<file path="config.mk">
export PLATFORM = asap7
export DESIGN_NAME = fp_add_arbiter
export DESIGN_NICKNAME = d
export VERILOG_FILES = /design/src/rtl/fp_add_arbiter.sv
export SDC_FILE = /design/constraint.sdc
export NUM_CORES = 1
export LEC_CHECK = 0
export ABC_CLOCK_PERIOD_IN_PS = 660
export BUFFER_PORTS_ARGS = -buffer_cell BUFx2_ASAP7_75t_R
export CAP_MARGIN = 10
export CORE_MARGIN = 1.2
export CORE_UTILIZATION = 40
export CORNER = TC
export CTS_CLUSTER_SIZE = 25
export DETAILED_ROUTE_END_ITERATION = 12
export HOLD_SLACK_MARGIN = 12.0
export SYNTH_ARGS = -nofsm -noshare
export SYNTH_HDL_FRONTEND = slang
export SYNTH_SLANG_ARGS = --single-unit
</file>
<file path="constraint.sdc">
# times in ps, capacitances in fF
create_clock -name clk -period 660 [get_ports clk]
set_input_delay 99 -clock clk [delete_from_list [all_inputs] [get_ports clk]]
set_output_delay 99 -clock clk [all_outputs]
set_load 0.5 [all_outputs]
</file>
<file path="src/rtl/fp_add_arbiter.sv">
// fp_add_arbiter: two-requester round-robin arbiter feeding a saturating fixed-point adder with a one-entry result register
module fp_add_arbiter #(
   parameter int W_in   = 16,
   parameter int W_in_F = 14
) (
   input  logic            clk,
   input  logic            rst,
   input  logic            req0_valid,
   input  logic [W_in-1:0] req0_a,
   input  logic [W_in-1:0] req0_b,
   output logic            req0_ready,
   input  logic            req1_valid,
   input  logic [W_in-1:0] req1_a,
   input  logic [W_in-1:0] req1_b,
   output logic            req1_ready,
   output logic            res_valid,
   input  logic            res_ready,
   output logic [W_in-1:0] res_sum,
   output logic            res_id,
   output logic            res_overflow,
   output logic            res_underflow
);
   typedef enum logic {EMPTY, FULL} state_t;
   state_t          state;
   logic            last_grant;
   logic            can_accept;
   logic            grant0;
   logic            grant1;
   logic            accept;
   logic [W_in-1:0] a;
   logic [W_in-1:0] b;
   logic [W_in:0]   s;
   logic            ovf;
   logic            unf;

   // Operands and result share one binary point, so the format only has to leave room for a sign bit
   if (W_in_F >= W_in) begin : g_fmt_check
      $error("fp_add_arbiter: W_in_F must be smaller than W_in");
   end

   assign res_valid = state == FULL;

   // Round-robin grant, ready gating and the sign-extended saturating sum of the granted pair
   always_comb begin
      can_accept = state == EMPTY || res_ready;
      grant0     = req0_valid && (!req1_valid || last_grant);
      grant1     = req1_valid && (!req0_valid || !last_grant);
      req0_ready = grant0 && can_accept && !rst;
      req1_ready = grant1 && can_accept && !rst;
      accept     = req0_ready || req1_ready;
      a          = req1_ready ? req1_a : req0_a;
      b          = req1_ready ? req1_b : req0_b;
      s          = {a[W_in-1], a} + {b[W_in-1], b};
      ovf        = !s[W_in] && s[W_in-1];
      unf        = s[W_in] && !s[W_in-1];
   end

   // Output FSM and result register: load on accept, empty on a drain with nothing new
   always_ff @(posedge clk) begin
      if (rst) begin
         state         <= EMPTY;
         last_grant    <= 1'b1;
         res_sum       <= '0;
         res_id        <= 1'b0;
         res_overflow  <= 1'b0;
         res_underflow <= 1'b0;
      end else if (accept) begin
         state         <= FULL;
         last_grant    <= req1_ready;
         res_id        <= req1_ready;
         res_overflow  <= ovf;
         res_underflow <= unf;
         res_sum       <= ovf ? {1'b0, {(W_in-1){1'b1}}} : unf ? {1'b1, {(W_in-1){1'b0}}} : s[W_in-1:0];
      end else if (res_ready) begin
         state <= EMPTY;
      end
   end
endmodule

</file>
==> impl_results.md, run 1 <==
* Status: complete, no violations
* Nets at 510
* Achievable Freq at 1.68 GHz
* Syn Nets at 421
* Hold WC Path Type: flip-flop to flip-flop
* Ys Warns at 1
* Post-Syn Area at 40.6 um^2
* Net Sw Frac at 36.2%
* # IOs at 91
* First DRT Iteration DRCs at 75
* Worst vdd ir at 1500 uV
* Startpoint types: flip-flop
* Setup bufs post-CTS at 0
* Most frequent cell after synthesis: AO21x1
* DRC at 0
* Yosys cell types at 36
* DRT Pass-1 Iters at 3
* Ys flop type: DFFHQNx1
* Slowest stage delay, CP at 73 ps
* CP bufs+invs at 3
* Worst-Margin Slew at 95.3 ps
* Min cycle time layout at 595 ps
* DP Worst Slack at 20.8 ps
* Die Width at 12.5 um
* Setup Viol. Count Final at 0
* Sequential area share after synthesis at 15.1%
* Routed M2 length at 360 um
* Worst Setup EP: res_sum[13]
* Core Area at 97.1 um^2
* Clock slew at reported path FFs at 35 ps
* CP cell instances: OAI21x1 > AO211x2 > INVx3 > BUFx3 > NAND2x1 > NAND2x1 > OR4x1 > AO21x1 > OA211x2 > AOI22x1 > MAJx2 > FAx1 > BUFx3 > OA21x2 > NOR2x1 > OA21x2 > OR3x1
* IO Port Bufs at 90
* Slowest CP cell: DFFHQNx1
* Cts bufs inserted at 3
* Area contributors post-synth: DFFHQNx1, XNOR2x2, AO21x1
* CTS tree: done
* Die area at 156 um^2
* GRT M4 Usage at 2.58%
* M3 wire len at 376 um
* Max-slew violation count at 0
* Routed via count at 3352
* Largest delay share family, worst path: compound AO/OA/AOI/OAI gates
* Tcrit/Tclk final at 90.1%
* Largest net degree at the start of global routing at 40
* Power share of the combinational group at 61.7%
* CTS root buf: BUFx2
* Pwr/cell area at 3590 mW/mm^2
* Post-layout util at 50.5%
* Fraction of layout cells with a size suffix above 1 at 53.7%
* Slew margin rel. at 70.2%
* P&R area growth vs syn at 20.8%
* Clk sinks at 21
* Capture point of the worst reg-to-reg path: res_sum[13]
* Static Leak at 39.8 nW
* # hold bufs at CTS at 0
* Internal Dissipation at 0.112 mW
* Final hold violations at 0
* WHS at 61.3 ps
* Highest fanout seen on the critical path at 10
* Clk Latency, worst-skew pair at 46 ps
* Die H at 12.5 um
* GRT busiest layer: M2
* First-pass GRT wire length at 1380 um
* Register share of total power at 28.7%
* TNS Setup at 0 ps
* DRT antenna net count at 0
* Post-synth top cells: AO21x1, AND2x2, INVx1, XNOR2x2, NAND2x1
* MaxCap Viol Count at 0
* Resize count post-CTS at 0
* GPL Wtd Cong at 0.573
* Crit. path cell count at 17
* Layout Cells excl Fill at 510
* Wire per inst at 1.71 um
* Post-synth top area cell: DFFHQNx1
* Max clock buf depth at 2
* Dpl hpwl at 765 um
* Total track usage at 6.68%
* RSZ-0062 raised after global routing: false
* Final WS setup at 65.1 ps
* Global Route M2 Usage at 16.0%
* Setup Skew at 3.21 ps
* Reg2reg start: res_valid
* Clock share of power at 9.7%
* Site Rows at 36
* NetSw at 0.0637 mW
* Worst reg-to-reg path cell count at 17
* Max H-tree Level at 1
* Synth top area share at 15.1%
* Antenna cells at 0
* Initial Utilization at 41.8%
* Number of global-route vias before repair at 3183
* Placed cell count at 506
* Grt total ovfl at 0
* Crit Path Class: flip-flop to flip-flop
* Final WL at 873 um
* Worst Setup End Kind: flip-flop
* Via density at 6.57
* Arr. time, crit path at 643 ps
* Worst reg-to-reg setup slack at 65 ps
* CP startpoint: res_valid
* Register bit count reported by yosys at 21
* Gate Count Post-Synth at 350
* Mean Syn Cell Area at 0.116 um^2
* Critical Path RT at 708 ps
* M4 WL at 89 um
* Fill cells at 607
* Post-synth ARST share at 0%
* Grt M3 use at 12.0%
==> cell type report <==
type | count | area [um^2] | share of cell area, %
repair buffers | 98 | 7.44 | 15.2
flip-flops and latches | 21 | 6.12 | 12.5
inverters | 29 | 1.30 | 2.65
well taps | 72 | 2.10 | 4.28
clock buffers | 4 | 0.292 | 0.595
multi-input cells | 286 | 31.8 | 64.8
==> worst min-delay path by stage <==
stage	slack, ps	end	cells past startpoint	from
after global routing	65	res_sum[3]	2	res_sum[3]
final	61	res_sum[3]	2	res_sum[3]
after detailed placement	63	res_sum[3]	2	res_sum[3]
after CTS	62	res_sum[3]	2	res_sum[3]
after floorplan	61	res_sum[3]	2	res_sum[3]
after global placement	63	res_sum[3]	2	res_sum[3]
==> flip-flops by register name (all words and copies together), names as in the netlist <==
name	cells
res_underflow	1
last_grant	1
res_valid	1
res_overflow	1
res_id	1
res_sum	16
==> power by group through the flow <==
stage               Sequential [mW]  Combinational (mW)  Clock (mW)
floorplan                    0.0519              0.0837           0
global placement             0.0522               0.109           0
detailed placement           0.0522               0.109           0
CTS                          0.0505               0.109      0.0174
global route                 0.0509               0.115      0.0181
finish                       0.0505               0.109      0.0170
==> worst min-delay path, stage by stage (launching register included) <==
cell and delay (ps):
DFFHQNx1 55, OR3x1 18, OAI21x1 7
==> metal layers <==
layer / share of wire (%) / vias to the layer above
M7: 0 / -
M6: 0 / 0
M5: 5.3 / 0
M4: 10 / 42
M3: 43 / 158
M2: 41 / 1749
M1: - / 1403
==> through the flow <==
stage	power (mW)	cell area, um^2
global route	0.184	49.0
finish	0.176	49.0
floorplan	0.136	40.6
detailed placement	0.161	48.7
CTS	0.177	49.0
global placement	0.161	48.7
==> cell usage in the layout (no fill, tap or decap), drive strengths merged, types with 5 or more instances in the layout <==
| cell | count |
|---|---|
| OA211 | 22 |
| OR3 | 16 |
| AOI21 | 14 |
| AO21 | 43 |
| NOR2 | 9 |
| BUF | 102 |
| NAND2 | 25 |
| XNOR2 | 28 |
| MAJ | 9 |
| DFFHQN | 21 |
| OAI21 | 8 |
| XOR2 | 5 |
| INV | 29 |
| NOR3 | 5 |
| AND2 | 39 |
| AND3 | 12 |
| OR2 | 9 |
| OA21 | 12 |
| AOI211 | 5 |
==> cells by family after synthesis <==
kind of cell	after synthesis	share of synthesized area, %
fa+ha+maj	11	3.92
buf+inv	43	6.58
flops	21	15.1
simple gates	123	28.3
compound gates	119	33.1
xor+xnor	33	13.0
(Power assumes the default switching activity.)
==> inputs of run 2 (changes only) <==
--- a/config.mk
+++ b/config.mk
@@ -5,7 +5,7 @@
 export SDC_FILE = /design/constraint.sdc
 export NUM_CORES = 1
 export LEC_CHECK = 0
-export ABC_CLOCK_PERIOD_IN_PS = 660
+export ABC_CLOCK_PERIOD_IN_PS = 625
 export BUFFER_PORTS_ARGS = -buffer_cell BUFx2_ASAP7_75t_R
 export CAP_MARGIN = 10
 export CORE_MARGIN = 1.2
==> constraint.sdc (replaced) <==
# times in ps, capacitances in fF
create_clock -name clk -period 625 [get_ports clk]
set_input_delay 93.75 -clock clk [delete_from_list [all_inputs] [get_ports clk]]
set_output_delay 93.75 -clock clk [all_outputs]
set_load 0.5 [all_outputs]
==> run 2 against run 1 <==
Against the previous run: hold slack gained 0.82 ps; via count grew 2.8%; cell area grew 1.2%; flip-flop and latch count is the same; critical path type unchanged; critical endpoint is now res_sum[5].
==> impl_results.md, run 2 (synthesis gave the netlist of run 1 again) <==
* CTS tree: done
* Arr. time, crit path at 612 ps (-30 ps)
* Static Leak at 40.5 nW (+1.9%)
* First-pass GRT wire length at 1420 um (+2.7%)
* DRC at 0 (unchanged)
* Clk sinks at 21 (unchanged)
* Post-layout util at 51.1% (+0.62 points)
* Die area at 156 um^2 (unchanged)
* Worst vdd ir at 1600 uV (+6.4%)
* DRT antenna net count at 0 (unchanged)
* Startpoint types: flip-flop
* Number of global-route vias before repair at 3313 (+4.1%)
* Routed M2 length at 372 um (+3.3%)
* Pwr/cell area at 3930 mW/mm^2 (+9.5%)
* Nets at 516 (+1.2%)
* Antenna cells at 0 (unchanged)
* Worst reg-to-reg setup slack at 47 ps (-18 ps)
* Power share of the combinational group at 60.2% (-1.5 points)
* Max H-tree Level at 1 (unchanged)
* Slew margin rel. at 70.2% (about the same)
* RSZ-0062 raised after global routing: false
* M4 WL at 77 um (-13%)
* Final hold violations at 0 (unchanged)
* # IOs at 91 (unchanged)
* Max reg flops at 16 (unchanged)
* P&R area growth vs syn at 22.3%
* Net Sw Frac at 35.5% (-0.68 points)
* Worst-Margin Slew at 95.5 ps (+0.203 ps)
* Crit Path Class: flip-flop to flip-flop
* IO Port Bufs at 90 (unchanged)
* Clock share of power at 12.5% (+2.8 points)
* Max clock buf depth at 2 (unchanged)
* Total track usage at 6.82% (+0.14 points)
* DRT Pass-1 Iters at 3 (unchanged)
* Wire per inst at 1.74 um (+1.8%)
* Cts bufs inserted at 3 (unchanged)
* M3 wire len at 405 um (+7.7%)
* First DRT Iteration DRCs at 56 (-25%)
* Largest net degree at the start of global routing at 40 (unchanged)
* Internal Dissipation at 0.126 mW (+12%)
* Site Rows at 36 (unchanged)
* Clock slew at reported path FFs at 38 ps (+4 ps)
* Status: complete, no violations
* Achievable Freq at 1.73 GHz (+2.9%)
* Footprint of the multi-input gates at 31.8 um^2 (unchanged)
* Die Width at 12.5 um (unchanged)
* Most common cell after layout, fill and taps aside: BUFx2
* Tcrit/Tclk final at 92.5% (+2.4 points)
* Routed via count at 3445 (+2.8%)
* NetSw at 0.0693 mW (+8.8%)
* Most frequent cells in the layout: BUFx2, AO21x1, AND2x2
* Clk Latency, worst-skew pair at 48 ps (+2 ps)
* Register share of total power at 27.3% (-1.4 points)
* Critical Path RT at 659 ps (-49 ps)
* WHS at 62.1 ps (+0.816 ps)
* Fraction of layout cells with a size suffix above 1 at 54.3% (+0.63 points)
* Setup Viol. Count Final at 0 (unchanged)
* Highest fanout seen on the critical path at 16 (+6)
* Fill cells at 585 (-3.6%)
* Setup bufs post-CTS at 0 (unchanged)
* CTS root buf: BUFx2
* Max-slew violation count at 0 (unchanged)
* Grt total ovfl at 0 (unchanged)
* Hold WC Path Type: flip-flop to flip-flop
* Via density at 6.68 (+1.6%)
* Total area of sequential cells at 6.12 um^2 (unchanged)
* TNS Setup at 0 ps (unchanged)
* Final WL at 899 um (+3.0%)
* # hold bufs at CTS at 0 (unchanged)
* Setup Skew at 3.69 ps (+0.478 ps)
* GPL Wtd Cong at 0.560 (-2.3%)
* Largest Register: res_sum
* Initial Utilization at 41.8% (unchanged)
* Worst Setup End Kind: flip-flop
* Core Area at 97.1 um^2 (unchanged)
* MaxCap Viol Count at 0 (unchanged)
* Min cycle time layout at 578 ps (-16.8 ps)
* Dpl hpwl at 776 um (+1.5%)
* Die H at 12.5 um (unchanged)
* Resize count post-CTS at 0 (unchanged)
run 2: routing by layer:
layer  global-route usage, %  up-vias  part of all wire, %
M2                      15.2     1843                   41
M4                      2.35       44                  8.6
M6                         0        0                    0
M3                      13.5      143                   45
M5                      2.15        0                  4.8
M7                         0        -                    0
M1                         -     1415                    -
run 2: layout make-up:
| type | count | share of cell area [%] |
|---|---|---|
| well taps | 72 | 4.23 |
| flip-flops and latches | 21 | 12.3 |
| multi-input cells | 286 | 64.0 |
| repair buffers | 104 | 15.9 |
| inverters | 29 | 2.61 |
| clock buffers | 4 | 0.852 |
run 2: per-stage QoR:
stage | area [um^2] | cells | setup WS, ps | power (mW)
2_1_floorplan | 40.6 | 350 | 54.5 | 0.143
5_1_grt | 49.6 | 516 | 24.3 | 0.203
6_report | 49.6 | 516 | 46.9 | 0.195
3_3_place_gp | 49.2 | 512 | 17.3 | 0.172
3_5_place_dp | 49.2 | 512 | 9.31 | 0.173
4_1_cts | 49.6 | 516 | 47.2 | 0.196
run 2: path summary, 6_finish.rpt:
| kind | from | end | depth (start not counted) |
|---|---|---|---|
| max | res_valid | res_sum[5] | 17 |
| min | res_sum[3] | res_sum[3] | 2 |
| max reg2reg | res_valid | res_sum[5] | 17 |
| min reg2reg | res_sum[3] | res_sum[3] | 2 |
run 2: power by group through the flow:
stage	clock (mW)	combinational [mW]	sequential, mW
floorplan	0	0.0883	0.0548
global placement	0	0.117	0.0552
detailed placement	0	0.118	0.0552
CTS	0.0246	0.118	0.0534
global route	0.0256	0.123	0.0536
finish	0.0244	0.117	0.0533
run 2: critical path: stages (launching register included):
cell      delay (ps)
DFFHQNx1          74
OAI21x1           28
AO211x2           37
INVx3             24
BUFx6f            31
AND2x2            22
AO21x1            34
NAND3x1           27
AO21x1            20
OA211x2           29
AOI22x1           13
MAJx2             32
FAx1              62
BUFx3             27
AO21x1            29
OR4x1             41
OA21x2            20
AOI21x1           11
==> inputs of run 3 (changes only) <==
--- a/config.mk
+++ b/config.mk
@@ -14,6 +14,7 @@
 export CTS_CLUSTER_SIZE = 25
 export DETAILED_ROUTE_END_ITERATION = 12
 export HOLD_SLACK_MARGIN = 12.0
+export MAX_ROUTING_LAYER = M5
 export SYNTH_ARGS = -nofsm -noshare
 export SYNTH_HDL_FRONTEND = slang
 export SYNTH_SLANG_ARGS = --single-unit
==> run 3 against run 2 <==
Against the previous run: count of clock-buffer cells in the layout stayed put; register-to-register slack barely moved; clock power down 24%; total power fell by 2.8%; clock skew fell by 0.63 ps; largest power group unchanged; sequential share of layout area hardly changed; final cell count up 0.19%.
==> impl_results.md, run 3 (synthesis gave the netlist of run 1 again) <==
* Die H at 12.5 um (unchanged)
* M3 wire len at 390 um (-3.7%)
* Crit Path Class: flip-flop to flip-flop
* Slew margin rel. at 70.1% (about the same)
* Total track usage at 8.87% (+2.1 points)
* Worst reg-to-reg path cell count at 16 (-1)
* DRC at 0 (unchanged)
* # IOs at 91 (unchanged)
* Antenna cells at 0 (unchanged)
* Fraction of layout cells with a size suffix above 1 at 54.4% (+0.10 points)
* Most common cell after layout, fill and taps aside: BUFx2
* Dpl hpwl at 768 um (-1.1%)
* Arr. time, crit path at 613 ps (about the same)
* Core Area at 97.1 um^2 (unchanged)
* Worst-Margin Slew at 95.6 ps (+0.0955 ps)
* Max H-tree Level at 1 (unchanged)
* Tcrit/Tclk final at 92.7% (+0.19 points)
* Status: complete, no violations
* First DRT Iteration DRCs at 56 (unchanged)
* Worst hold endpoint: res_sum[3]
* Final WL at 885 um (-1.6%)
* Most frequent cells in the layout: BUFx2, AO21x1, AND2x2
* Startpoint types: flip-flop
* Worst vdd ir at 1350 uV (-15%)
* DP Worst Slack at 8.97 ps (-0.332 ps)
* Highest fanout seen on the critical path at 25 (+9)
* Die Width at 12.5 um (unchanged)
* MaxCap Viol Count at 0 (unchanged)
* Via density at 6.57 (-1.6%)
* Setup Viol. Count Final at 0 (unchanged)
* First-pass GRT wire length at 1420 um (+0.35%)
* Achievable Freq at 1.73 GHz (-0.20%)
* GPL Wtd Cong at 0.629 (+12%)
* Critical Path RT at 659 ps (about the same)
* P&R area growth vs syn at 22.1%
* RSZ-0062 raised after global routing: false
* Number of global-route vias before repair at 3264 (-1.5%)
* Setup bufs post-CTS at 0 (unchanged)
* IO Port Bufs at 90 (unchanged)
* Cts bufs inserted at 3 (unchanged)
* Clock slew at reported path FFs at 36 ps (-2 ps)
* Largest net degree at the start of global routing at 40 (unchanged)
* Routed M2 length at 393 um (+5.6%)
* DRT Pass-1 Iters at 4 (+1)
* CTS tree: done
* TNS Setup at 0 ps (unchanged)
* Max reg flops at 16 (unchanged)
* Hold Crit Depth at 2 (unchanged)
* Min cycle time layout at 579 ps (+1.18 ps)
* Reg2reg start: res_valid
* Max clock buf depth at 2 (unchanged)
* Wire per inst at 1.71 um (-1.7%)
* Fill cells at 549 (-6.2%)
* Initial Utilization at 41.8% (unchanged)
* Clk Latency, worst-skew pair at 46 ps (about the same)
* Final WS setup at 45.7 ps (-1.18 ps)
* Worst Setup End Kind: flip-flop
* Capture point of the worst reg-to-reg path: res_sum[5]
* DRT antenna net count at 0 (unchanged)
* M4 WL at 55 um (-29%)
* Setup Skew at 3.06 ps (-0.630 ps)
* Static Leak at 40.3 nW (-0.65%)
* Site Rows at 36 (unchanged)
* Clk sinks at 21 (unchanged)
* Die area at 156 um^2 (unchanged)
* Max-slew violation count at 0 (unchanged)
* CTS root buf: BUFx2
* Pwr/cell area at 3830 mW/mm^2 (-2.6%)
* Largest Register: res_sum
* Hold WC Path Type: flip-flop to flip-flop
* Nets at 517 (+0.19%)
* # hold bufs at CTS at 0 (unchanged)
* Final hold violations at 0 (unchanged)
* Grt total ovfl at 0 (unchanged)
* Worst reg-to-reg setup slack at 46 ps (about the same)
* Resize count post-CTS at 0 (unchanged)
* Routed via count at 3395 (-1.5%)
* Hold path startpoint: res_sum[3]
-- run 3: worst max path at each step --
stage / start / endpoint / depth (start not counted)
after floorplan: res_ready / res_sum[12] / 17
after global placement: res_ready / res_sum[13] / 17
after detailed placement: res_ready / res_sum[13] / 17
after CTS: res_valid / res_sum[5] / 16
after global routing: res_valid / res_sum[5] / 16
final: res_valid / res_sum[5] / 16
-- run 3: per-stage QoR --
stage	utilization, %	cells	hold slack [ps]	power (mW)	cell area, um^2
after global routing	51.0	517	67.4	0.198	49.5
after CTS	51.0	517	63.9	0.191	49.5
final	51.0	517	63.2	0.190	49.5
after floorplan	-	350	61.3	0.143	40.6
after global placement	50.7	513	63.4	0.173	49.2
after detailed placement	50.7	513	64.7	0.173	49.2
-- run 3: layout make-up --
| class | count | area, um^2 | share of cell area (%) |
|---|---|---|---|
| clock buffer | 4 | 0.292 | 0.589 |
| inverter | 29 | 1.30 | 2.62 |
| multi-input combinational | 286 | 31.8 | 64.2 |
| sequential | 21 | 6.12 | 12.4 |
| tap | 72 | 2.10 | 4.24 |
| timing repair buffer | 105 | 7.93 | 16.0 |
-- run 3: layer usage --
layer	track usage [%]	share of wire [%]
M7	-	0
M6	-	0
M5	2.20	5.2
M4	1.64	6.2
M3	13.1	44
M2	16.3	44
-- run 3: power by group --
| group | switching [mW] | internal [mW] |
|---|---|---|
| logic | 0.0538 | 0.0638 |
| clock network | 0.0121 | 0.00655 |
| registers | 0.00283 | 0.0505 |
-- run 3: worst max-delay path, stage by stage, from the launching register on --
cell,delay (ps)
DFFHQNx1,73
OAI21x1,27
AO211x2,36
INVx3,30
OA211x2,53
AO21x1,29
AO32x1,35
INVx1,9
OA211x2,30
AOI22x1,14
MAJx2,32
FAx1,64
BUFx3,27
AO21x1,29
OR4x1,40
OA21x2,19
AOI21x1,11
